This run uses the ASAP7 PDK with modified .lib files. The gates' delay, capacitance and power values were changed, so the results differ from those of the original ASAP7. The other PDK files (.lef, .gds, wire RC) are unchanged.

[src/rtl/top_tdr_creation_tessent_data_mux_ovr_if.sv]
// Bundle of the override mux's data, control and status signals.
// Port summary: select/mask/functional/TDR data/capture enable flow into
// the mux; data_out/captured_data/ijtag_active/switching flow back out.
interface top_tdr_creation_tessent_data_mux_ovr_if #(
  parameter int WIDTH = 8
);
  logic             ijtag_select;
  logic [WIDTH-1:0] ijtag_bit_mask;
  logic [WIDTH-1:0] functional_data_in;
  logic [WIDTH-1:0] ijtag_data_in;
  logic             ijtag_capture_en;
  logic [WIDTH-1:0] data_out;
  logic [WIDTH-1:0] captured_data;
  logic             ijtag_active;
  logic             switching;

  // Driver side: the TDR / functional logic feeding the mux.
  modport master (
    output ijtag_select,
    output ijtag_bit_mask,
    output functional_data_in,
    output ijtag_data_in,
    output ijtag_capture_en,
    input  data_out,
    input  captured_data,
    input  ijtag_active,
    input  switching
  );

  // Mux side.
  modport slave (
    input  ijtag_select,
    input  ijtag_bit_mask,
    input  functional_data_in,
    input  ijtag_data_in,
    input  ijtag_capture_en,
    output data_out,
    output captured_data,
    output ijtag_active,
    output switching
  );
endinterface

[src/rtl/top_tdr_creation_tessent_data_mux_ovr.sv]
// Registered IJTAG override mux between a TDR and functional logic, with a
// freeze window on every mode change and a raw functional capture register.
// Latency: 1 cycle steady state; mode change shows the new source HOLD_CYCLES
// edges after select is sampled. No backpressure: data is accepted every cycle.
//
// Ports: ijtag_tck (clock), ijtag_reset (sync, active-low), bus (slave modport:
// select, bit mask, functional/TDR data, capture enable in; data_out,
// captured_data, ijtag_active, switching out). Everything is in the ijtag_tck domain.
module top_tdr_creation_tessent_data_mux_ovr #(
  parameter int WIDTH       = 8,
  parameter int HOLD_CYCLES = 2
) (
  input  logic                                         ijtag_tck,
  input  logic                                         ijtag_reset,
  top_tdr_creation_tessent_data_mux_ovr_if.slave       bus
);

  // Counter must hold HOLD_CYCLES-1; keep at least one bit so HOLD_CYCLES=0
  // still elaborates (the counter is simply never loaded with anything but 0).
  localparam int CNT_W = (HOLD_CYCLES < 1) ? 1 : $clog2(HOLD_CYCLES + 1);
  localparam logic [CNT_W-1:0] HOLD_RELOAD =
    (HOLD_CYCLES == 0) ? '0 : CNT_W'(HOLD_CYCLES - 1);
  localparam bit NO_HOLD = (HOLD_CYCLES == 0);

  typedef enum logic [1:0] {
    ST_FUNC     = 2'd0,
    ST_TO_IJTAG = 2'd1,
    ST_IJTAG    = 2'd2,
    ST_TO_FUNC  = 2'd3
  } state_t;

  state_t            state;
  logic [CNT_W-1:0]  cnt;
  logic [WIDTH-1:0]  data_q;
  logic [WIDTH-1:0]  captured_q;
  logic              active_q;
  logic              switching_q;

  logic              sel;
  logic [WIDTH-1:0]  func_dat;
  logic [WIDTH-1:0]  ovr_dat;

  assign sel      = bus.ijtag_select;
  assign func_dat = bus.functional_data_in;

  // Per-bit override: masked bits come from the TDR, the rest stay functional.
  assign ovr_dat = (bus.ijtag_bit_mask & bus.ijtag_data_in) |
                   (~bus.ijtag_bit_mask & func_dat);

  // Single FSM process. Outputs are assigned together with the state they
  // belong to, so data_out and the flags always reflect the state just entered.
  // TO_* states deliberately never touch data_q: that is the freeze window.
  always_ff @(posedge ijtag_tck) begin
    if (!ijtag_reset) begin
      state       <= ST_FUNC;
      cnt         <= '0;
      data_q      <= '0;
      captured_q  <= '0;
      active_q    <= 1'b0;
      switching_q <= 1'b0;
    end else begin
      // Capture is independent of the mux state and samples the raw input.
      if (bus.ijtag_capture_en) begin
        captured_q <= func_dat;
      end

      case (state)
        ST_FUNC: begin
          if (!sel) begin
            data_q      <= func_dat;
            active_q    <= 1'b0;
            switching_q <= 1'b0;
          end else if (NO_HOLD) begin
            state       <= ST_IJTAG;
            data_q      <= ovr_dat;
            active_q    <= 1'b1;
            switching_q <= 1'b0;
          end else begin
            state       <= ST_TO_IJTAG;
            cnt         <= HOLD_RELOAD;
            active_q    <= 1'b0;
            switching_q <= 1'b1;
          end
        end

        ST_TO_IJTAG: begin
          if (sel) begin
            if (cnt == '0) begin
              state       <= ST_IJTAG;
              data_q      <= ovr_dat;
              active_q    <= 1'b1;
              switching_q <= 1'b0;
            end else begin
              cnt <= cnt - CNT_W'(1);
            end
          end else begin
            // Select dropped mid-transition: restart a full freeze back to FUNC.
            state       <= ST_TO_FUNC;
            cnt         <= HOLD_RELOAD;
            active_q    <= 1'b0;
            switching_q <= 1'b1;
          end
        end

        ST_IJTAG: begin
          if (sel) begin
            data_q      <= ovr_dat;
            active_q    <= 1'b1;
            switching_q <= 1'b0;
          end else if (NO_HOLD) begin
            state       <= ST_FUNC;
            data_q      <= func_dat;
            active_q    <= 1'b0;
            switching_q <= 1'b0;
          end else begin
            state       <= ST_TO_FUNC;
            cnt         <= HOLD_RELOAD;
            active_q    <= 1'b0;
            switching_q <= 1'b1;
          end
        end

        ST_TO_FUNC: begin
          if (!sel) begin
            if (cnt == '0) begin
              state       <= ST_FUNC;
              data_q      <= func_dat;
              active_q    <= 1'b0;
              switching_q <= 1'b0;
            end else begin
              cnt <= cnt - CNT_W'(1);
            end
          end else begin
            // Select re-asserted mid-transition: full freeze toward IJTAG.
            state       <= ST_TO_IJTAG;
            cnt         <= HOLD_RELOAD;
            active_q    <= 1'b0;
            switching_q <= 1'b1;
          end
        end

        default: begin
          state       <= ST_FUNC;
          cnt         <= '0;
          active_q    <= 1'b0;
          switching_q <= 1'b0;
        end
      endcase
    end
  end

  assign bus.data_out      = data_q;
  assign bus.captured_data = captured_q;
  assign bus.ijtag_active  = active_q;
  assign bus.switching     = switching_q;

endmodule

[src/flat_wrapper.sv]
// flat-port wrapper written by rule: the top's interface ports become plain ports
module top_tdr_creation_tessent_data_mux_ovr_flat 
#(
  parameter int WIDTH       = 8,
  parameter int HOLD_CYCLES = 2
)
  (ijtag_tck, ijtag_reset, bus_ijtag_select, bus_ijtag_bit_mask, bus_functional_data_in, bus_ijtag_data_in, bus_ijtag_capture_en, bus_data_out, bus_captured_data, bus_ijtag_active, bus_switching);
  top_tdr_creation_tessent_data_mux_ovr_if #(.WIDTH(WIDTH)) bus_i ();
  input  logic ijtag_tck;
  input  logic ijtag_reset;
  input wire logic [$bits(bus_i.ijtag_select)-1:0] bus_ijtag_select;
  input wire logic [$bits(bus_i.ijtag_bit_mask)-1:0] bus_ijtag_bit_mask;
  input wire logic [$bits(bus_i.functional_data_in)-1:0] bus_functional_data_in;
  input wire logic [$bits(bus_i.ijtag_data_in)-1:0] bus_ijtag_data_in;
  input wire logic [$bits(bus_i.ijtag_capture_en)-1:0] bus_ijtag_capture_en;
  output wire logic [$bits(bus_i.data_out)-1:0] bus_data_out;
  output wire logic [$bits(bus_i.captured_data)-1:0] bus_captured_data;
  output wire logic [$bits(bus_i.ijtag_active)-1:0] bus_ijtag_active;
  output wire logic [$bits(bus_i.switching)-1:0] bus_switching;
  assign bus_i.ijtag_select = bus_ijtag_select;
  assign bus_i.ijtag_bit_mask = bus_ijtag_bit_mask;
  assign bus_i.functional_data_in = bus_functional_data_in;
  assign bus_i.ijtag_data_in = bus_ijtag_data_in;
  assign bus_i.ijtag_capture_en = bus_ijtag_capture_en;
  assign bus_data_out = bus_i.data_out;
  assign bus_captured_data = bus_i.captured_data;
  assign bus_ijtag_active = bus_i.ijtag_active;
  assign bus_switching = bus_i.switching;
  top_tdr_creation_tessent_data_mux_ovr #(.WIDTH(WIDTH), .HOLD_CYCLES(HOLD_CYCLES)) u_core (.ijtag_tck(ijtag_tck), .ijtag_reset(ijtag_reset), .bus(bus_i));
endmodule
[config.mk]
export PLATFORM = asap7
export DESIGN_NAME = top_tdr_creation_tessent_data_mux_ovr_flat
export DESIGN_NICKNAME = d
export VERILOG_FILES = /design/src/rtl/top_tdr_creation_tessent_data_mux_ovr_if.sv /design/src/rtl/top_tdr_creation_tessent_data_mux_ovr.sv /design/src/flat_wrapper.sv
export SDC_FILE = /design/constraint.sdc
export NUM_CORES = 1
export LEC_CHECK = 0
export ABC_CLOCK_PERIOD_IN_PS = 235
export BUFFER_PORTS_ARGS = -buffer_cell BUFx4_ASAP7_75t_R
export CAP_MARGIN = 40
export CORE_UTILIZATION = 50
export CORNER = TC
export DETAILED_ROUTE_END_ITERATION = 8
export PLACE_DENSITY_LB_ADDON = 0.1
export SLEW_MARGIN = 30
export SYNTH_ARGS = -nofsm -noshare
export SYNTH_HDL_FRONTEND = slang
export SYNTH_SLANG_ARGS = --single-unit
export TC_NLDM_LIB_FILES = /design/modified/asap7sc7p5t_AO_RVT_TT_nldm_211120.lib /design/modified/asap7sc7p5t_INVBUF_RVT_TT_nldm_220122.lib /design/modified/asap7sc7p5t_OA_RVT_TT_nldm_211120.lib /design/modified/asap7sc7p5t_SIMPLE_RVT_TT_nldm_211120.lib /design/modified/asap7sc7p5t_SEQ_RVT_TT_nldm_220123.lib
[constraint.sdc]
# times in ps, capacitances in fF
create_clock -name ijtag_tck -period 235 [get_ports ijtag_tck]
set_input_delay 70.5 -clock ijtag_tck [delete_from_list [all_inputs] [get_ports ijtag_tck]]
set_output_delay 70.5 -clock ijtag_tck [all_outputs]
set_load 10 [all_outputs]
[asap7_excerpts/config.mk]
# Some lines of asap7/config.mk
# A value set with ?= is a default, which the design's own settings replace.
export DONT_USE_CELLS          = *x1p*_ASAP7* *xp*_ASAP7*
export DONT_USE_CELLS          += SDF* ICG*
export IO_PLACER_H             ?= M4
export IO_PLACER_V             ?= M5
export MIN_ROUTING_LAYER       ?= M2
export MIN_CLK_ROUTING_LAYER   ?= M4
export MAX_ROUTING_LAYER       ?= M7
[asap7_excerpts/tech.lef]
# Some lines of asap7/lef/asap7_tech_1x_201209.lef
LAYER M1
  TYPE ROUTING ;
  DIRECTION VERTICAL ;
  PITCH 0.036 ;
  WIDTH 0.018 ;
END M1
LAYER M2
  TYPE ROUTING ;
  DIRECTION HORIZONTAL ;
  WIDTH 0.018 ;
  PITCH 0.045 0.036 ;
END M2
LAYER M3
  TYPE ROUTING ;
  DIRECTION VERTICAL ;
  PITCH 0.036 ;
  WIDTH 0.018 ;
END M3
LAYER M4
  TYPE ROUTING ;
  DIRECTION HORIZONTAL ;
  PITCH 0.048 ;
  WIDTH 0.024 ;
END M4
LAYER M5
  TYPE ROUTING ;
  DIRECTION VERTICAL ;
  PITCH 0.048 ;
  WIDTH 0.024 ;
END M5
LAYER M6
  TYPE ROUTING ;
  DIRECTION HORIZONTAL ;
  PITCH 0.064 ;
  WIDTH 0.032 ;
END M6
LAYER M7
  TYPE ROUTING ;
  DIRECTION VERTICAL ;
  PITCH 0.064 ;
  WIDTH 0.032 ;
  TYPE ROUTING ;
  DIRECTION VERTICAL ;
END M7
# Some lines of asap7/lef/asap7sc7p5t_28_R_1x_220121a.lef
SITE asap7sc7p5t
  CLASS CORE ;
  SIZE 0.054 BY 0.270 ;
END asap7sc7p5t
[asap7_excerpts/setRC.tcl]
# Some lines of asap7/setRC.tcl
# Resistance in kohm and capacitance in fF, per um of wire. Final timing uses extracted values instead.
set_layer_rc -layer M2 -resistance 4.62311E-02 -capacitance 1.84542E-01
set_layer_rc -layer M3 -resistance 3.63251E-02 -capacitance 1.53955E-01
set_layer_rc -layer M4 -resistance 2.03083E-02 -capacitance 1.89434E-01
set_layer_rc -layer M5 -resistance 1.93005E-02 -capacitance 1.71593E-01
set_layer_rc -layer M6 -resistance 1.18619E-02 -capacitance 1.76146E-01
set_layer_rc -layer M7 -resistance 1.25311E-02 -capacitance 1.47030E-01
set_wire_rc -signal -resistance 3.23151E-02 -capacitance 1.73323E-01
set_wire_rc -clock -resistance 5.13971E-02 -capacitance 1.44549E-01
[asap7_excerpts/modified/cells.lib]
/* modified .lib: these are not the original PDK's values */
/* Excerpt of the modified library that the flow read. Cells: for some kinds of gate, the type with
   the most instances after synthesis (run 1). Some cells of the worst setup path after layout (run
   1) are included. Delay tables are given for some arcs of that path, cut to the rows and columns
   near its slews and loads. Of an arc's conditions, only those that set its delay on the path are
   kept. The other tables are samples, cut to their first index points. Units and nominal
   conditions, the same in each file, are given once. Everything else is left out. */
/* /design/modified/asap7sc7p5t_AO_RVT_TT_nldm_211120.lib (modified) */
library (asap7sc7p5t_AO_RVT_TT_nldm_211120) {
  delay_model : table_lookup;
  capacitive_load_unit (1,ff);
  leakage_power_unit : "1pW";
  time_unit : "1ps";
  voltage_unit : "1V";
  input_threshold_pct_fall : 50;
  input_threshold_pct_rise : 50;
  nom_voltage : 0.7;
  output_threshold_pct_fall : 50;
  output_threshold_pct_rise : 50;
  slew_lower_threshold_pct_fall : 10;
  slew_lower_threshold_pct_rise : 10;
  slew_upper_threshold_pct_fall : 90;
  slew_upper_threshold_pct_rise : 90;
  lu_table_template (delay_template_7x7_x1) {
    variable_1 : input_net_transition;
    variable_2 : total_output_net_capacitance;
  }
  cell (AO221x1_ASAP7_75t_R) {
    area : 0.1458;
    leakage_power () {
      value : 150.891;
    }
    pin (Y) {
      direction : output;
      function : "(A1 * A2) + (B1 * B2) + (C)";
      max_capacitance : 46.08;
      timing () {
        related_pin : "C";
        timing_sense : positive_unate;
        timing_type : combinational;
        when : "(A1 * !A2 * !B1 * !B2)";
        cell_rise (delay_template_7x7_x1) {
          index_1 ("10, 20");
          index_2 ("0.72, 1.44");
          values ( \
            "18.953, 22.1004", \
            "22.2135, 25.3448" \
          );
        }
      }
    }
    pin (A1) {
      direction : input;
      capacitance : 0.566292;
      rise_capacitance : 0.557905;
      fall_capacitance : 0.566292;
    }
    pin (A2) {
      direction : input;
      capacitance : 0.525127;
      rise_capacitance : 0.52247;
      fall_capacitance : 0.525127;
    }
    pin (B1) {
      direction : input;
      capacitance : 0.621403;
      rise_capacitance : 0.621174;
      fall_capacitance : 0.621403;
    }
    pin (B2) {
      direction : input;
      capacitance : 0.581945;
      rise_capacitance : 0.581945;
      fall_capacitance : 0.575286;
    }
    pin (C) {
      direction : input;
      capacitance : 0.57799;
      rise_capacitance : 0.570302;
      fall_capacitance : 0.57799;
    }
  }
}
/* /design/modified/asap7sc7p5t_INVBUF_RVT_TT_nldm_220122.lib (modified) */
library (asap7sc7p5t_INVBUF_RVT_TT_nldm_211120) {
  lu_table_template (delay_template_7x7_x1) {
    variable_1 : input_net_transition;
    variable_2 : total_output_net_capacitance;
  }
  cell (BUFx2_ASAP7_75t_R) {
    area : 0.0729;
    leakage_power () {
      value : 110.505;
    }
    pin (Y) {
      direction : output;
      function : "A";
      max_capacitance : 92.16;
    }
    pin (A) {
      direction : input;
      capacitance : 0.609078;
      rise_capacitance : 0.609078;
      fall_capacitance : 0.609022;
    }
  }
  cell (BUFx6f_ASAP7_75t_R) {
    area : 0.1458;
    pin (Y) {
      direction : output;
      function : "A";
      max_capacitance : 184.32;
      timing () {
        related_pin : "A";
        timing_sense : positive_unate;
        timing_type : combinational;
        cell_rise (delay_template_7x7_x1) {
          index_1 ("20, 40");
          index_2 ("5.76, 11.52, 23.04");
          values ( \
            "20.3616, 24.2633, 31.5676", \
            "25.0154, 28.9599, 36.3008" \
          );
        }
      }
    }
    pin (A) {
      direction : input;
      capacitance : 1.37127;
      rise_capacitance : 1.36993;
      fall_capacitance : 1.37127;
    }
  }
  cell (INVx1_ASAP7_75t_R) {
    area : 0.04374;
    leakage_power () {
      value : 53.7167;
    }
    pin (Y) {
      direction : output;
      function : "!A";
      max_capacitance : 46.08;
      timing () {
        related_pin : "A";
        timing_sense : negative_unate;
        timing_type : combinational;
        cell_rise (delay_template_7x7_x1) {
          index_1 ("5, 10");
          index_2 ("0.72, 1.44, 2.88");
          values ( \
            "8.63394, 12.3016, 19.4694", \
            "10.8742, 14.5199, 21.6411" \
          );
        }
      }
    }
    pin (A) {
      direction : input;
      capacitance : 0.768711;
      rise_capacitance : 0.768711;
      fall_capacitance : 0.768362;
    }
  }
}
/* /design/modified/asap7sc7p5t_OA_RVT_TT_nldm_211120.lib (modified) */
library (asap7sc7p5t_OA_RVT_TT_nldm_211120) {
  lu_table_template (delay_template_7x7_x1) {
    variable_1 : input_net_transition;
    variable_2 : total_output_net_capacitance;
  }
  power_lut_template (power_template_7x7_x1) {
    variable_1 : input_transition_time;
    variable_2 : total_output_net_capacitance;
  }
  cell (OA211x2_ASAP7_75t_R) {
    area : 0.11664;
    leakage_power () {
      value : 126.757;
    }
    pin (Y) {
      direction : output;
      function : "(A1 * B * C) + (A2 * B * C)";
      max_capacitance : 92.16;
      timing () {
        related_pin : "B";
        timing_sense : positive_unate;
        timing_type : combinational;
        when : "(A1 * !A2 * C)";
        cell_rise (delay_template_7x7_x1) {
          index_1 ("10, 20");
          index_2 ("1.44, 2.88");
          values ( \
            "23.0909, 26.4873", \
            "25.0521, 28.4469" \
          );
        }
      }
      internal_power () {
        related_pin : "C";
        when : "(!A1 * A2 * B)";
        rise_power (power_template_7x7_x1) {
          index_1 ("5, 10, 20");
          index_2 ("1.44, 2.88");
          values ( \
            "0.237186, 0.244977", \
            "0.234702, 0.242668", \
            "0.232933, 0.240288" \
          );
        }
      }
    }
    pin (A1) {
      direction : input;
      capacitance : 0.561306;
      rise_capacitance : 0.555591;
      fall_capacitance : 0.561306;
    }
    pin (A2) {
      direction : input;
      capacitance : 0.594444;
      rise_capacitance : 0.594149;
      fall_capacitance : 0.594444;
    }
    pin (B) {
      direction : input;
      capacitance : 0.452884;
      rise_capacitance : 0.452884;
      fall_capacitance : 0.445681;
    }
    pin (C) {
      direction : input;
      capacitance : 0.465122;
      rise_capacitance : 0.465122;
      fall_capacitance : 0.455234;
    }
  }
}
/* /design/modified/asap7sc7p5t_SIMPLE_RVT_TT_nldm_211120.lib (modified) */
library (asap7sc7p5t_SIMPLE_RVT_TT_nldm_211120) {
  lu_table_template (delay_template_7x7_x1) {
    variable_1 : input_net_transition;
    variable_2 : total_output_net_capacitance;
  }
  power_lut_template (power_template_7x7_x1) {
    variable_1 : input_transition_time;
    variable_2 : total_output_net_capacitance;
  }
  cell (AND3x1_ASAP7_75t_R) {
    area : 0.08748;
    leakage_power () {
      value : 83.6308;
    }
    pin (Y) {
      direction : output;
      function : "(A * B * C)";
      max_capacitance : 46.08;
      timing () {
        related_pin : "C";
        timing_sense : positive_unate;
        timing_type : combinational;
        cell_rise (delay_template_7x7_x1) {
          index_1 ("20, 40");
          index_2 ("0.72, 1.44, 2.88");
          values ( \
            "27.8583, 31.8521, 38.7488", \
            "30.9633, 35.0551, 42.0554" \
          );
        }
      }
    }
    pin (A) {
      direction : input;
      capacitance : 0.62514;
      rise_capacitance : 0.624448;
      fall_capacitance : 0.62514;
    }
    pin (B) {
      direction : input;
      capacitance : 0.586196;
      rise_capacitance : 0.586196;
      fall_capacitance : 0.573567;
    }
    pin (C) {
      direction : input;
      capacitance : 0.585427;
      rise_capacitance : 0.585427;
      fall_capacitance : 0.571634;
    }
  }
  cell (NAND2x1_ASAP7_75t_R) {
    area : 0.08748;
    leakage_power () {
      value : 69.339;
    }
    pin (Y) {
      direction : output;
      function : "(!A) + (!B)";
      max_capacitance : 46.08;
      timing () {
        related_pin : "A";
        timing_sense : negative_unate;
        timing_type : combinational;
        cell_rise (delay_template_7x7_x1) {
          index_1 ("5, 10");
          index_2 ("0.72, 1.44");
          values ( \
            "12.245, 15.7427", \
            "14.2691, 17.8817" \
          );
        }
      }
      internal_power () {
        related_pin : "B";
        rise_power (power_template_7x7_x1) {
          index_1 ("5, 10");
          index_2 ("0.72, 1.44, 2.88");
          values ( \
            "0.271453, 0.282251, 0.290997", \
            "0.260774, 0.269234, 0.27902" \
          );
        }
      }
    }
    pin (A) {
      direction : input;
      capacitance : 1.02979;
      rise_capacitance : 1.02979;
      fall_capacitance : 0.99213;
    }
    pin (B) {
      direction : input;
      capacitance : 1.02994;
      rise_capacitance : 1.0284;
      fall_capacitance : 1.02994;
    }
  }
  cell (NOR3x1_ASAP7_75t_R) {
    area : 0.16038;
    leakage_power () {
      value : 138.655;
    }
    pin (Y) {
      direction : output;
      function : "(!A * !B * !C)";
      max_capacitance : 46.08;
      timing () {
        related_pin : "A";
        timing_sense : negative_unate;
        timing_type : combinational;
        cell_rise (delay_template_7x7_x1) {
          index_1 ("5, 10, 20");
          index_2 ("0.72, 1.44");
          values ( \
            "11.9124, 15.7964", \
            "13.6631, 17.6549", \
            "16.779, 21.3695" \
          );
        }
      }
    }
    pin (A) {
      direction : input;
      capacitance : 1.27636;
      rise_capacitance : 1.27636;
      fall_capacitance : 1.27338;
    }
    pin (B) {
      direction : input;
      capacitance : 1.23986;
      rise_capacitance : 1.19016;
      fall_capacitance : 1.23986;
    }
    pin (C) {
      direction : input;
      capacitance : 1.19814;
      rise_capacitance : 1.14319;
      fall_capacitance : 1.19814;
    }
  }
  cell (OR2x4_ASAP7_75t_R) {
    area : 0.11664;
    leakage_power () {
      value : 290.325;
    }
    pin (Y) {
      direction : output;
      function : "(A) + (B)";
      max_capacitance : 184.32;
      timing () {
        related_pin : "A";
        timing_sense : positive_unate;
        timing_type : combinational;
        cell_rise (delay_template_7x7_x1) {
          index_1 ("5, 10, 20");
          index_2 ("2.88, 5.76");
          values ( \
            "20.5927, 23.759", \
            "21.9877, 25.1731", \
            "24.9093, 28.0748" \
          );
        }
      }
    }
    pin (A) {
      direction : input;
      capacitance : 0.545856;
      rise_capacitance : 0.53267;
      fall_capacitance : 0.545856;
    }
    pin (B) {
      direction : input;
      capacitance : 0.561549;
      rise_capacitance : 0.561549;
      fall_capacitance : 0.561316;
    }
  }
  cell (XOR2x2_ASAP7_75t_R) {
    area : 0.16038;
    leakage_power () {
      value : 382.872;
    }
    pin (Y) {
      direction : output;
      function : "(A * !B) + (!A * B)";
      max_capacitance : 92.16;
      timing () {
        related_pin : "A";
        timing_sense : negative_unate;
        timing_type : combinational;
        when : "B";
        cell_rise (delay_template_7x7_x1) {
          index_1 ("10, 20, 40");
          index_2 ("1.44, 2.88, 5.76");
          values ( \
            "42.9236, 47.7558, 56.0381", \
            "47.0587, 51.8394, 60.1074", \
            "53.6391, 58.4675, 66.7417" \
          );
        }
      }
    }
    pin (A) {
      direction : input;
      capacitance : 0.893212;
      rise_capacitance : 0.813973;
      fall_capacitance : 0.893212;
    }
    pin (B) {
      direction : input;
      capacitance : 0.94287;
      rise_capacitance : 0.94287;
      fall_capacitance : 0.935407;
    }
  }
}
/* /design/modified/asap7sc7p5t_SEQ_RVT_TT_nldm_220123.lib (modified) */
library (asap7sc7p5t_SEQ_RVT_TT_nldm_220123) {
  lu_table_template (delay_template_7x7) {
    variable_1 : input_net_transition;
    variable_2 : total_output_net_capacitance;
  }
  power_lut_template (passive_power_template_7x1) {
    variable_1 : input_transition_time;
  }
  cell (DFFHQNx1_ASAP7_75t_R) {
    area : 0.2916;
    leakage_power () {
      value : 206.763;
    }
    pin (QN) {
      direction : output;
      function : "IQN";
      max_capacitance : 46.08;
      timing () {
        related_pin : "CLK";
        timing_sense : non_unate;
        timing_type : rising_edge;
        cell_fall (delay_template_7x7) {
          index_1 ("40, 80");
          index_2 ("2.88, 5.76, 11.52");
          values ( \
            "50.7949, 59.8702, 74.944", \
            "56.4459, 65.5268, 80.5942" \
          );
        }
      }
    }
    pin (CLK) {
      direction : input;
      capacitance : 0.645641;
      rise_capacitance : 0.645275;
      fall_capacitance : 0.645641;
      internal_power () {
        when : "(!D * !QN)";
        fall_power (passive_power_template_7x1) {
          index_1 ("5, 10, 20");
          values ( \
            "0.573837, 0.570405, 0.564506" \
          );
        }
      }
    }
    pin (D) {
      direction : input;
      capacitance : 0.759998;
      rise_capacitance : 0.759998;
      fall_capacitance : 0.75576;
    }
    ff (IQN,IQNN) {
      clocked_on : "CLK";
      next_state : "!D";
    }
  }
}
Results with the modified .lib:
# Word level (Yosys, flattened, before mapping)

Cells that the tools add are included.

Bits in registers: 22
Input port bits: 28

Add/sub/neg operators: 1
Equal/unequal tests: 13
Mux-type cells: 30
Bitwise logic cells: 4
Reductions and logical operators: 6

Operators by type and width:

| operator            | count |
|---|---|
| $mux 8              | 6 |
| $pmux 8 s4          | 1 |
| $mux 2              | 10 |
| $and 8x8->8         | 2 |
| $pmux 2 s4          | 2 |
| $ne 2x2->1 const B  | 6 |
| $mux 1              | 9 |
| $not 8->8           | 1 |
| $or 8x8->8          | 1 |
| $pmux 1 s4          | 2 |
| $ne 3x2->1 const B  | 2 |
| $reduce_and 6->1    | 1 |
| $eq 2x2->1 const B  | 2 |
| $logic_not 2->1     | 2 |
| $ne 2x1->1 const B  | 2 |
| $reduce_and 2->1    | 2 |
| $reduce_and 4->1    | 1 |
| $eq 2x1->1 const B  | 1 |
| $sub 2x1->2 const B | 1 |

# Logic depth before layout (Yosys ltp)

Gate-level depths: netlist (run 1).

Word-level depth: 6
Gate-level depth with buffers: 6

# Least setup slack after synthesis (run 1)

No wires, ideal clock.

Path type: in2reg
Start: in bus_ijtag_select
End: reg u_core.data_q[0], in the netlist u_core.bus.data_out[0]
Library setup time: 14.8 ps
Arrival: 213.2 ps
Required time: 220.2 ps
Path slack: 7.0 ps
Stages on the path: 5
Cells stage by stage: XOR2x2 -> NAND2x1 -> BUFx5 -> NAND2x2 -> OA211x2

Cells in the longest elaborated chain, start to end: 2
Elaborated cells between the ends (all ways): 5
Those cells by class: eq/ne: 4; reduce/logical: 1

Ends and longest elaborated chain:

| what                         | line                                        | source |
|---|---|---|
| start, declared              | flat_wrapper.sv:11                          | `input wire logic [$bits(bus_i.ijtag_select)-1:0] bus_ijtag_select;` |
| $ne 2x2->1 (no line)         | --                                          |  |
| $reduce_and 6->1 (no line) * | --                                          |  |
| end signal, assigned         | top_tdr_creation_tessent_data_mux_ovr.sv:70 | `data_q <= func_dat;` |
| end signal, assigned         | top_tdr_creation_tessent_data_mux_ovr.sv:75 | `data_q <= ovr_dat;` |
| end signal, assigned         | top_tdr_creation_tessent_data_mux_ovr.sv:90 | `data_q <= ovr_dat;` |
| end, declared                | top_tdr_creation_tessent_data_mux_ovr.sv:34 | `logic [WIDTH-1:0] data_q;` |

Every way passes the cells marked *; elsewhere a longest branch is shown, timed or not.
A chain may end at the register's enable or synchronous reset.

# Worst setup path after layout (run 1)

Start: reg u_core.state[1]
End: reg u_core.data_q[0], in the netlist u_core.bus.data_out[0]

Cells in the longest elaborated chain, start to end: 3
Elaborated cells between the ends (all ways): 12
Those cells by class: eq/ne: 9; mux: 1; reduce/logical: 2

Ends and longest elaborated chain:

| what                                                      | line                                        | source |
|---|---|---|
| start, declared                                           | top_tdr_creation_tessent_data_mux_ovr.sv:32 | `state_t state;` |
| start signal, assigned                                    | top_tdr_creation_tessent_data_mux_ovr.sv:55 | `state <= ST_FUNC;` |
| start signal, assigned                                    | top_tdr_creation_tessent_data_mux_ovr.sv:74 | `state <= ST_IJTAG;` |
| start signal, assigned                                    | top_tdr_creation_tessent_data_mux_ovr.sv:79 | `state <= ST_TO_IJTAG;` |
| $eq 2x2->1, or another cell as far along                  | top_tdr_creation_tessent_data_mux_ovr.sv:67 | `case (state)` |
| $ne 2x1->1 (no line) / $ne 2x2->1 (equally long branches) | --                                          |  |
| $reduce_and 6->1 (no line)                                | --                                          |  |

Several ways; a longest one is shown, not always the timed one.

# Use of the excerpt's cells after synthesis (run 1)

Cells by type:

| cell            | count | area of all instances (um2) |
|---|---|---|
| INVx1           | 30    | 1.312 |
| DFFHQNx1        | 22    | 6.415 |
| OA211x2         | 19    | 2.216 |
| NAND2x1         | 19    | 1.662 |
| AND3x1          | 10    | 0.875 |
| AO221x1         | 8     | 1.166 |
| BUFx2           | 4     | 0.292 |
| XOR2x2          | 2     | 0.321 |
| BUFx6f          | 2     | 0.292 |
| NOR3x1          | 1     | 0.160 |
| OR2x4           | 1     | 0.117 |
| other types (8) | 11    | 1.400 |
| total           | 129   | 16.228 |

# Cell delays on the worst setup path of the routed design (run 1)

Extracted parasitics: loads include the wires, and delays are computed at the effective capacitance, not at the whole load.

Path type: reg2reg
Clock arrival at the launching flip-flop: 46.8 ps

Arcs:

| cell     | timing arc | edges        | wire delay to the input (ps) | input slew (ps) | load (fF) | cell delay (ps) |
|---|---|---|---|---|---|---|
| DFFHQNx1 | CLK to QN  | rise to fall | 0.0                          | 41.2            | 4.00      | 54.3 |
| XOR2x2   | A to Y     | fall to rise | 0.3                          | 32.1            | 3.76      | 58.3 |
| BUFx6f   | A to Y     | rise to rise | 0.2                          | 29.3            | 12.46     | 26.5 |
| AND3x1   | C to Y     | rise to rise | 1.7                          | 22.6            | 0.89      | 29.2 |
| AO221x1  | C to Y     | rise to rise | 0.1                          | 15.2            | 0.64      | 20.3 |
| OA211x2  | B to Y     | rise to rise | 0.1                          | 12.5            | 0.80      | 22.1 |

Arrival: 259.9 ps
Required time: 272.5 ps
Path slack: 12.6 ps

Results with the modified .lib:
==> results of run 1 <==
cells in the final DEF, fill, tap and decap left out:
cell type / n
AND3x4: 1
OAI21x1: 1
BUFx2: 3
NOR3x1: 1
DFFHQNx1: 22
BUFx6f: 1
XOR2x2: 2
BUFx3: 5
AO221x1: 8
NAND2x1: 19
BUFx4: 45
OR2x4: 1
OA21x2: 2
INVx1: 30
AND3x1: 10
OR3x2: 1
OA211x2: 19
AO21x1: 3
NAND2x2: 1
Yosys cell counts:
library cell / count
NAND2x2: 1
INVx1: 30
BUFx5: 1
BUFx12f: 1
AO21x1: 3
OA211x2: 19
AO221x1: 8
BUFx2: 4
AND3x4: 1
AND3x1: 10
NOR3x1: 1
NAND2x1: 19
BUFx6f: 2
OA21x2: 2
XOR2x2: 2
OAI21x1: 1
OR2x4: 1
DFFHQNx1: 22
OR3x1: 1
worst max-delay path, cell delays in order (launching register included):
cell and delay (ps):
DFFHQNx1 54, XOR2x2 58, BUFx6f 26, AND3x1 29, AO221x1 20, OA211x2 22
cell type report:
| cell class | count | area (um2) | share of cell area |
|---|---|---|---|
| Clock buffer | 3 | 0.219 | 0.0100 |
| Inverter | 30 | 1.31 | 0.0601 |
| Multi-Input combinational cell | 69 | 7.55 | 0.346 |
| Sequential cell | 22 | 6.42 | 0.294 |
| Tap cell | 40 | 1.17 | 0.0534 |
| Timing Repair Buffer | 51 | 5.18 | 0.237 |
cells by family (layout without fill, tap and decap cells):
kind of cell,count (synthesis),after routing
xor gates and xnor gates,2,2
buffers and inverters,38,84
DFF,22,22
AOI/OAI and AO/OA,33,33
and+or+nand+nor,34,34
metal layers:
layer / vias to the layer above / share of wire / global-route usage
M1: 522 / - / -
M4: 35 / 0.083 / 0.0269
M7: - / 0 / 0
M3: 86 / 0.47 / 0.129
M5: 0 / 0.10 / 0.0483
M2: 634 / 0.34 / 0.136
M6: 0 / 0 / 0
through the flow:
step,instances,total power [mW],setup TNS [ps],cell area (um2)
after detailed placement,212,0.352,-251,21.6
after floorplan,129,0.310,0,16.2
final,215,0.397,0,21.8
after global placement,212,0.350,-230,21.6
after global routing,215,0.408,0,21.8
after CTS,215,0.399,0,21.8
where the power goes:
| group | switching (mW) | internal (mW) | total, mW | leakage (nW) |
|---|---|---|---|---|
| combinational | 0.114 | 0.0884 | 0.202 | 11.9 |
| clock | 0.0394 | 0.0116 | 0.0510 | 0.166 |
| sequential | 0.00830 | 0.136 | 0.144 | 4.49 |
path summary, 6_finish.rpt:
kind                              from                      to  slack (ps)  cells after the start
setup / recovery       u_core.state[1]  u_core.bus.data_out[0]          13                      5
hold / removal    u_core.bus.switching    u_core.bus.switching          57                      2
setup reg to reg       u_core.state[1]  u_core.bus.data_out[0]          13                      5
hold reg to reg   u_core.bus.switching    u_core.bus.switching          57                      2
sequential cells by signal, summed over array words and instances (netlist names):
| register | count |
|---|---|
| u_core.bus.switching | 1 |
| u_core.bus.data_out | 8 |
| u_core.bus.ijtag_active | 1 |
| u_core.bus.captured_data | 8 |
| u_core.cnt | 2 |
| u_core.state | 2 |
timing repair:
| action | 4_1_cts | 5_1_grt |
|---|---|---|
| setup buffers | 0 | 0 |
| setup endpoints to repair | 0 | 6 |
| hold buffers | 0 | 0 |
| resized for setup | 0 | 1 |
==> results.py, run 1 <==
metrics = {
    "power_and_ir_drop": {
        "p_leak_nw": 16.6,
        "powerDensity_nw_per_um2": 18200,
        "ir_drop_v": 0.00923,
    },
    "logic_synthesis": {
        "postSynthAreaPerCell_um2": 0.126,
        "syn_area_um2": 16.2,
        "synthDistinctLibCells": 19,
        "yosys.area.top_type_share": 0.395,
        "synthXorXnorAreaFrac": 0.0198,
        "syn-num-nets": 157,
        "ys_seq_area_frac": 0.395,
        "yosys.area.top_type": "DFFHQNx1",
        "ys_warn_count": 1,
        "yosys-top-cells-area": "DFFHQNx1 (40%), OA211x2 (14%), NAND2x1 (10%), INVx1 (8.1%), AO221x1 (7.2%)",
        "synth-seq-cells": 22,
        "synthAdderAreaFrac": 0,
        "synth_comb_area_leader": "compound AO/OA/AOI/OAI gates",
        "synth_simple_gate_area_share": 0.200,
        "syn_inst": 129,
        "synth_compound_area_frac": 0.244,
    },
    "route": {
        "firstDrtPassIters": 2,
        "drc": 0,
        "wl_m4_um": 27,
        "routedWlPerCell_um": 1.51,
        "routed_wl_um": 325,
        "vias": 1277,
        "viasPerCell": 5.94,
        "ant_nets": 0,
        "wl_m2_um": 110,
        "wl_m3_um": 152,
        "initialDrtViolationCount": 51,
    },
    "global_routing": {
        "grt_max_degree": 22,
        "grt_usage": 0.0690,
        "grt_overflow": 0,
        "grt_pass1_wl_um": 529,
        "grt_pass1_vias": 1337,
    },
    "sta": {
        "hold_viol_final": 0,
        "tightest_slew_ps": 46.8,
        "setup_viol": 0,
        "fin_crit_sh": 0.946,
        "timing.fmax_mhz": 4500,
        "period_minus_slack_ps": 222,
        "maxSlewViolCount": 0,
        "hold_slack_ps": 56.7,
        "slew_headroom": 0.854,
        "fin_ws_ps": 12.6,
        "skew_ps": 4.93,
        "rsz0062_at_grt": "false",
    },
    "critical_path": {
        "cp-end-kind": "register",
        "path_class": "reg2reg",
        "arrival_ps": 260,
        "required_ps": 273,
        "crit_fanout": 14,
        "startpoint_type": "register",
    },
    "final_layout": {
        "layout.nets": 205,
        "drive_gt1_frac": 0.463,
        "syn_to_final_growth_pct": 34.6,
        "fillers": 175,
        "fin_util": 0.713,
        "antenna_cells": 0,
    },
    "min_path": {
        "hp-class": "reg2reg",
    },
    "cts": {
        "clock_sinks": 22,
        "clk_latency_ps": 47,
        "cts.path.max_buffers": 2,
        "cts_root_buffer": "BUFx2",
        "cts_tree": "built",
        "h-tree-depth": 1,
        "cts_buffers": 3,
        "clkTransAtPathRegs_ps": 41,
    },
    "placement": {
        "globalplace.congestion": 0.510,
        "port_buffers": 45,
        "pre_cts_ws_ps": -29.4,
        "hpwl_um": 277,
    },
    "floorplanning": {
        "die_w_um": 7.70,
        "die_area_um2": 59.2,
        "core_um2": 30.6,
        "ioPinCount": 46,
        "fp.dieH_um": 7.70,
        "initial_core_util": 0.530,
        "std_cell_rows": 20,
    },
    "run": {
        "max-cap-violations": 0,
    },
    "run_status": {
        "outcome": "finished clean",
    },
}
(Power assumes the default switching activity.)
==> run 2, diff against run 1 <==
Settings changed: PLACE_DENSITY_LB_ADDON 0.1 to 0.05.
Results with the modified .lib:
==> results.py, run 2 (synthesis gave the netlist of run 1 again) <==
metrics = {
    "run_status": {
        "outcome": "finished clean",
    },
    "power_and_ir_drop": {
        "p_leak_nw": 16.8,
        "ir_drop_v": 0.0122,
        "powerDensity_nw_per_um2": 18600,
        "p_total_uw": 410,
    },
    "final_layout": {
        "instances_no_fill": 216,
        "fin_util": 0.720,
        "layout.nets": 205,
        "mostFrequentLayoutCells": "BUFx4 (45), INVx1 (30), DFFHQNx1 (22), NAND2x1 (19), OA211x2 (19)",
        "final_common_cell": "BUFx4",
        "final_area_um2": 22.0,
        "syn_to_final_growth_pct": 35.8,
        "antenna_cells": 0,
        "drive_gt1_frac": 0.466,
    },
    "sta": {
        "timing.fmax_mhz": 4620,
        "fin_setup_tns_ps": 0,
        "tightest_slew_ps": 49.6,
        "fin_crit_sh": 0.921,
        "skew_ps": 4.48,
        "maxSlewViolCount": 0,
        "rsz0062_at_grt": "false",
        "hold_slack_ps": 56.4,
        "period_minus_slack_ps": 216,
        "hold_viol_final": 0,
        "setup_viol": 0,
        "fin_ws_ps": 18.6,
        "slew_headroom": 0.845,
    },
    "placement": {
        "globalplace.congestion": 0.492,
        "pre_cts_ws_ps": -28.7,
        "port_buffers": 45,
        "dpl-instance-area_um2": 21.7,
        "hpwl_um": 254,
        "dpl.cell_count": 212,
    },
    "critical_path": {
        "crit_buf_inv": 0,
        "cp-end-kind": "register",
        "startpoint_type": "register",
        "required_ps": 274,
        "reg2regPathDepth": 4,
        "critical_path.slowest_cell": "DFFHQNx1",
        "cp_cell_sequence": "XOR2x2, OR3x2, NAND2x2, OA211x2",
        "crit_fanout": 10,
        "cp_top_family": "simple AND/OR/NAND/NOR gates",
        "path_class": "reg2reg",
        "crit_path_max_incr_delay_ps": 54,
        "arrival_ps": 256,
        "path_depth": 4,
        "reg2reg_setup_slack_ps": 19,
    },
    "global_routing": {
        "grt_overflow": 0,
        "grt_pass1_wl_um": 513,
        "grt_max_degree": 22,
        "grt_pass1_vias": 1218,
        "grt_usage": 0.0676,
    },
    "route": {
        "viasPerCell": 5.78,
        "wl_m2_um": 125,
        "drc": 0,
        "vias": 1248,
        "wl_m4_um": 40,
        "initialDrtViolationCount": 34,
        "routed_wl_um": 316,
        "ant_nets": 0,
        "wl_m3_um": 123,
        "firstDrtPassIters": 4,
        "routedWlPerCell_um": 1.46,
    },
    "cts": {
        "h-tree-depth": 1,
        "clkTransAtPathRegs_ps": 43,
        "cts_buffers": 3,
        "cts.path.max_buffers": 2,
        "clk_latency_ps": 48,
        "clock_sinks": 22,
        "cts_tree": "built",
        "cts_root_buffer": "BUFx2",
    },
    "floorplanning": {
        "fp.dieH_um": 7.70,
        "die_w_um": 7.70,
        "ioPinCount": 46,
        "die_area_um2": 59.2,
        "core_um2": 30.6,
        "initial_core_util": 0.530,
        "std_cell_rows": 20,
    },
    "min_path": {
        "hp-class": "reg2reg",
        "min_path_cells": 2,
    },
    "run": {
        "max-cap-violations": 0,
    },
}
==> run 2: worst paths after layout <==
check                             from                      to
hold / removal    u_core.bus.switching    u_core.bus.switching
hold reg to reg   u_core.bus.switching    u_core.bus.switching
setup / recovery       u_core.state[1]  u_core.bus.data_out[7]
setup reg to reg       u_core.state[1]  u_core.bus.data_out[7]
==> run 2: what timing repair did <==
action	4_1_cts	5_1_grt
setup endpoints to repair	0	5
endpoints found under the hold margin	0	0
hold buffers	0	0
gates resized for setup	0	1
setup buffers	0	0
==> run 2: layout make-up <==
cell class,count,area (um2)
Clock buffer,4,0.365
Sequential cell,22,6.42
Inverter,30,1.31
Timing Repair Buffer,51,5.23
Multi-Input combinational cell,69,7.55
Tap cell,40,1.17
Fill cell,176,8.57
==> run 2: worst min-delay path: cells and delay by family (launching register included) <==
kind | cells | cell delay [ps]
flops | 1 | 41
compound gates | 1 | 20
buf+inv | 1 | 12
==> run 2: where the power goes <==
part | total [mW] | switching (mW) | internal, mW
combinational | 0.203 | 0.114 | 0.0885
clock | 0.0633 | 0.0423 | 0.0210
sequential | 0.144 | 0.00817 | 0.136
total | 0.410 | 0.164 | 0.245
==> run 2: per-layer routing <==
metal	vias to the layer above	GRT usage	share of wire
M7	-	0	0
M6	0	0	0
M5	0	0.0469	0.085
M4	27	0.0389	0.13
M3	91	0.106	0.39
M2	607	0.146	0.40
M1	523	-	-
==> run 3, diff against run 2 <==
==> constraint.sdc (replaced) <==
# times in ps, capacitances in fF
create_clock -name ijtag_tck -period 235 [get_ports ijtag_tck]
set_input_delay 11.75 -clock ijtag_tck [delete_from_list [all_inputs] [get_ports ijtag_tck]]
set_output_delay 11.75 -clock ijtag_tck [all_outputs]
set_load 10 [all_outputs]
Results with the modified .lib:
==> results.py, run 3 (synthesis gave the netlist of run 1 again) <==
metrics = {
    "run_status": {
        "outcome": "finished clean",
    },
    "route": {
        "routedWlPerCell_um": 1.45,
        "viasPerCell": 5.74,
        "firstDrtPassIters": 2,
        "ant_nets": 0,
        "initialDrtViolationCount": 43,
        "routed_wl_um": 313,
        "vias": 1240,
        "drc": 0,
    },
    "power_and_ir_drop": {
        "switching_share": 0.405,
        "p_leak_nw": 16.6,
        "powerDensity_nw_per_um2": 18100,
        "ir_drop_v": 0.0101,
        "seq_power_share": 0.361,
        "p_clk_frac": 0.128,
        "p_int_uw": 236,
        "combPwrFrac": 0.511,
        "power_switching_uw": 161,
        "p_total_uw": 397,
    },
    "critical_path": {
        "cp_cell_sequence": "XOR2x2, OR3x1, NAND2x2, OA211x2",
        "path_class": "reg2reg",
        "startpoint_type": "register",
        "required_ps": 273,
        "cp-end-kind": "register",
        "critical_path.slowest_cell": "OR3x1",
        "crit_fanout": 10,
        "crit_path_max_incr_delay_ps": 49,
        "reg2reg_setup_slack_ps": 15,
        "arrival_ps": 257,
    },
    "run": {
        "max-cap-violations": 0,
    },
    "sta": {
        "hold_viol_final": 0,
        "period_minus_slack_ps": 220,
        "slew_headroom": 0.789,
        "rsz0062_at_grt": "false",
        "tightest_slew_ps": 67.5,
        "setup_viol": 0,
        "maxSlewViolCount": 0,
        "skew_ps": 4.20,
        "fin_crit_sh": 0.935,
        "timing.fmax_mhz": 4550,
        "fin_setup_tns_ps": 0,
        "hold_slack_ps": 9.73,
        "fin_ws_ps": 15.2,
    },
    "min_path": {
        "hp-class": "in2reg",
    },
    "floorplanning": {
        "std_cell_rows": 20,
        "ioPinCount": 46,
        "core_um2": 30.6,
        "die_area_um2": 59.2,
        "die_w_um": 7.70,
        "fp.dieH_um": 7.70,
        "initial_core_util": 0.530,
    },
    "placement": {
        "pre_cts_ws_ps": 18.6,
        "port_buffers": 45,
        "globalplace.congestion": 0.478,
        "dpl-instance-area_um2": 21.6,
        "hpwl_um": 261,
        "dpl.cell_count": 212,
    },
    "cts": {
        "cts_root_buffer": "BUFx2",
        "cts_tree": "built",
        "cts_buffers": 3,
        "clock_sinks": 22,
        "clkTransAtPathRegs_ps": 40,
        "clk_latency_ps": 46,
        "cts.path.max_buffers": 2,
        "h-tree-depth": 1,
    },
    "global_routing": {
        "grt_max_degree": 22,
        "grt_usage": 0.0655,
        "grt_pass1_wl_um": 501,
        "grt_pass1_vias": 1208,
        "grt_overflow": 0,
    },
    "final_layout": {
        "layout.nets": 206,
        "fillers": 192,
        "final_common_cell": "BUFx4",
        "final_area_um2": 21.9,
        "instances_no_fill": 216,
        "syn_to_final_growth_pct": 34.9,
        "fin_util": 0.715,
        "drive_gt1_frac": 0.460,
        "antenna_cells": 0,
        "mostFrequentLayoutCells": "BUFx4 (45), INVx1 (30), DFFHQNx1 (22), NAND2x1 (19), OA211x2 (19)",
    },
}
run 3: area by class of cell:
type | count | area [um2] | share of cell area
Multi-Input combinational cell | 69 | 7.54 | 0.344
Sequential cell | 22 | 6.42 | 0.293
Timing Repair Buffer | 52 | 5.25 | 0.240
Inverter | 30 | 1.31 | 0.0599
Tap cell | 40 | 1.17 | 0.0533
Clock buffer | 3 | 0.219 | 0.00999
run 3: routing by layer:
metal / wire length [um] / up-vias / global-route usage
M1: - / 524 / -
M2: 116 / 611 / 0.137
M3: 130 / 79 / 0.107
M4: 38 / 26 / 0.0382
M5: 27 / 0 / 0.0447
M6: 0 / 0 / 0
M7: 0 / - / 0
run 3: path summary, 6_finish.rpt:
path / start / to / cells past startpoint
max: u_core.state[1] / u_core.bus.data_out[3] / 4
min reg2reg: u_core.bus.switching / u_core.bus.switching / 2
max reg2reg: u_core.state[1] / u_core.bus.data_out[3] / 4
min: bus_ijtag_capture_en / u_core.bus.captured_data[1] / 2
run 3: what timing repair did:
action,4_1_cts,5_1_grt
hold buffers,1,0
resized for setup,0,0
setup buffers,0,0
hold endpoints to repair,1,0
run 3: critical path, delay by kind of cell, from the launching register on:
family / cells / cell delay, ps
simple gates: 2 / 88
compound gates: 1 / 29
xor+xnor: 1 / 46
flops: 1 / 46
run 3: power by group through the flow:
| stage | Clock (mW) | Combinational [mW] | Sequential, mW |
|---|---|---|---|
| CTS | 0.0510 | 0.204 | 0.143 |
| finish | 0.0507 | 0.203 | 0.143 |
| detailed placement | 0 | 0.203 | 0.149 |
| global route | 0.0554 | 0.209 | 0.144 |
| floorplan | 0 | 0.162 | 0.148 |
| global placement | 0 | 0.202 | 0.148 |
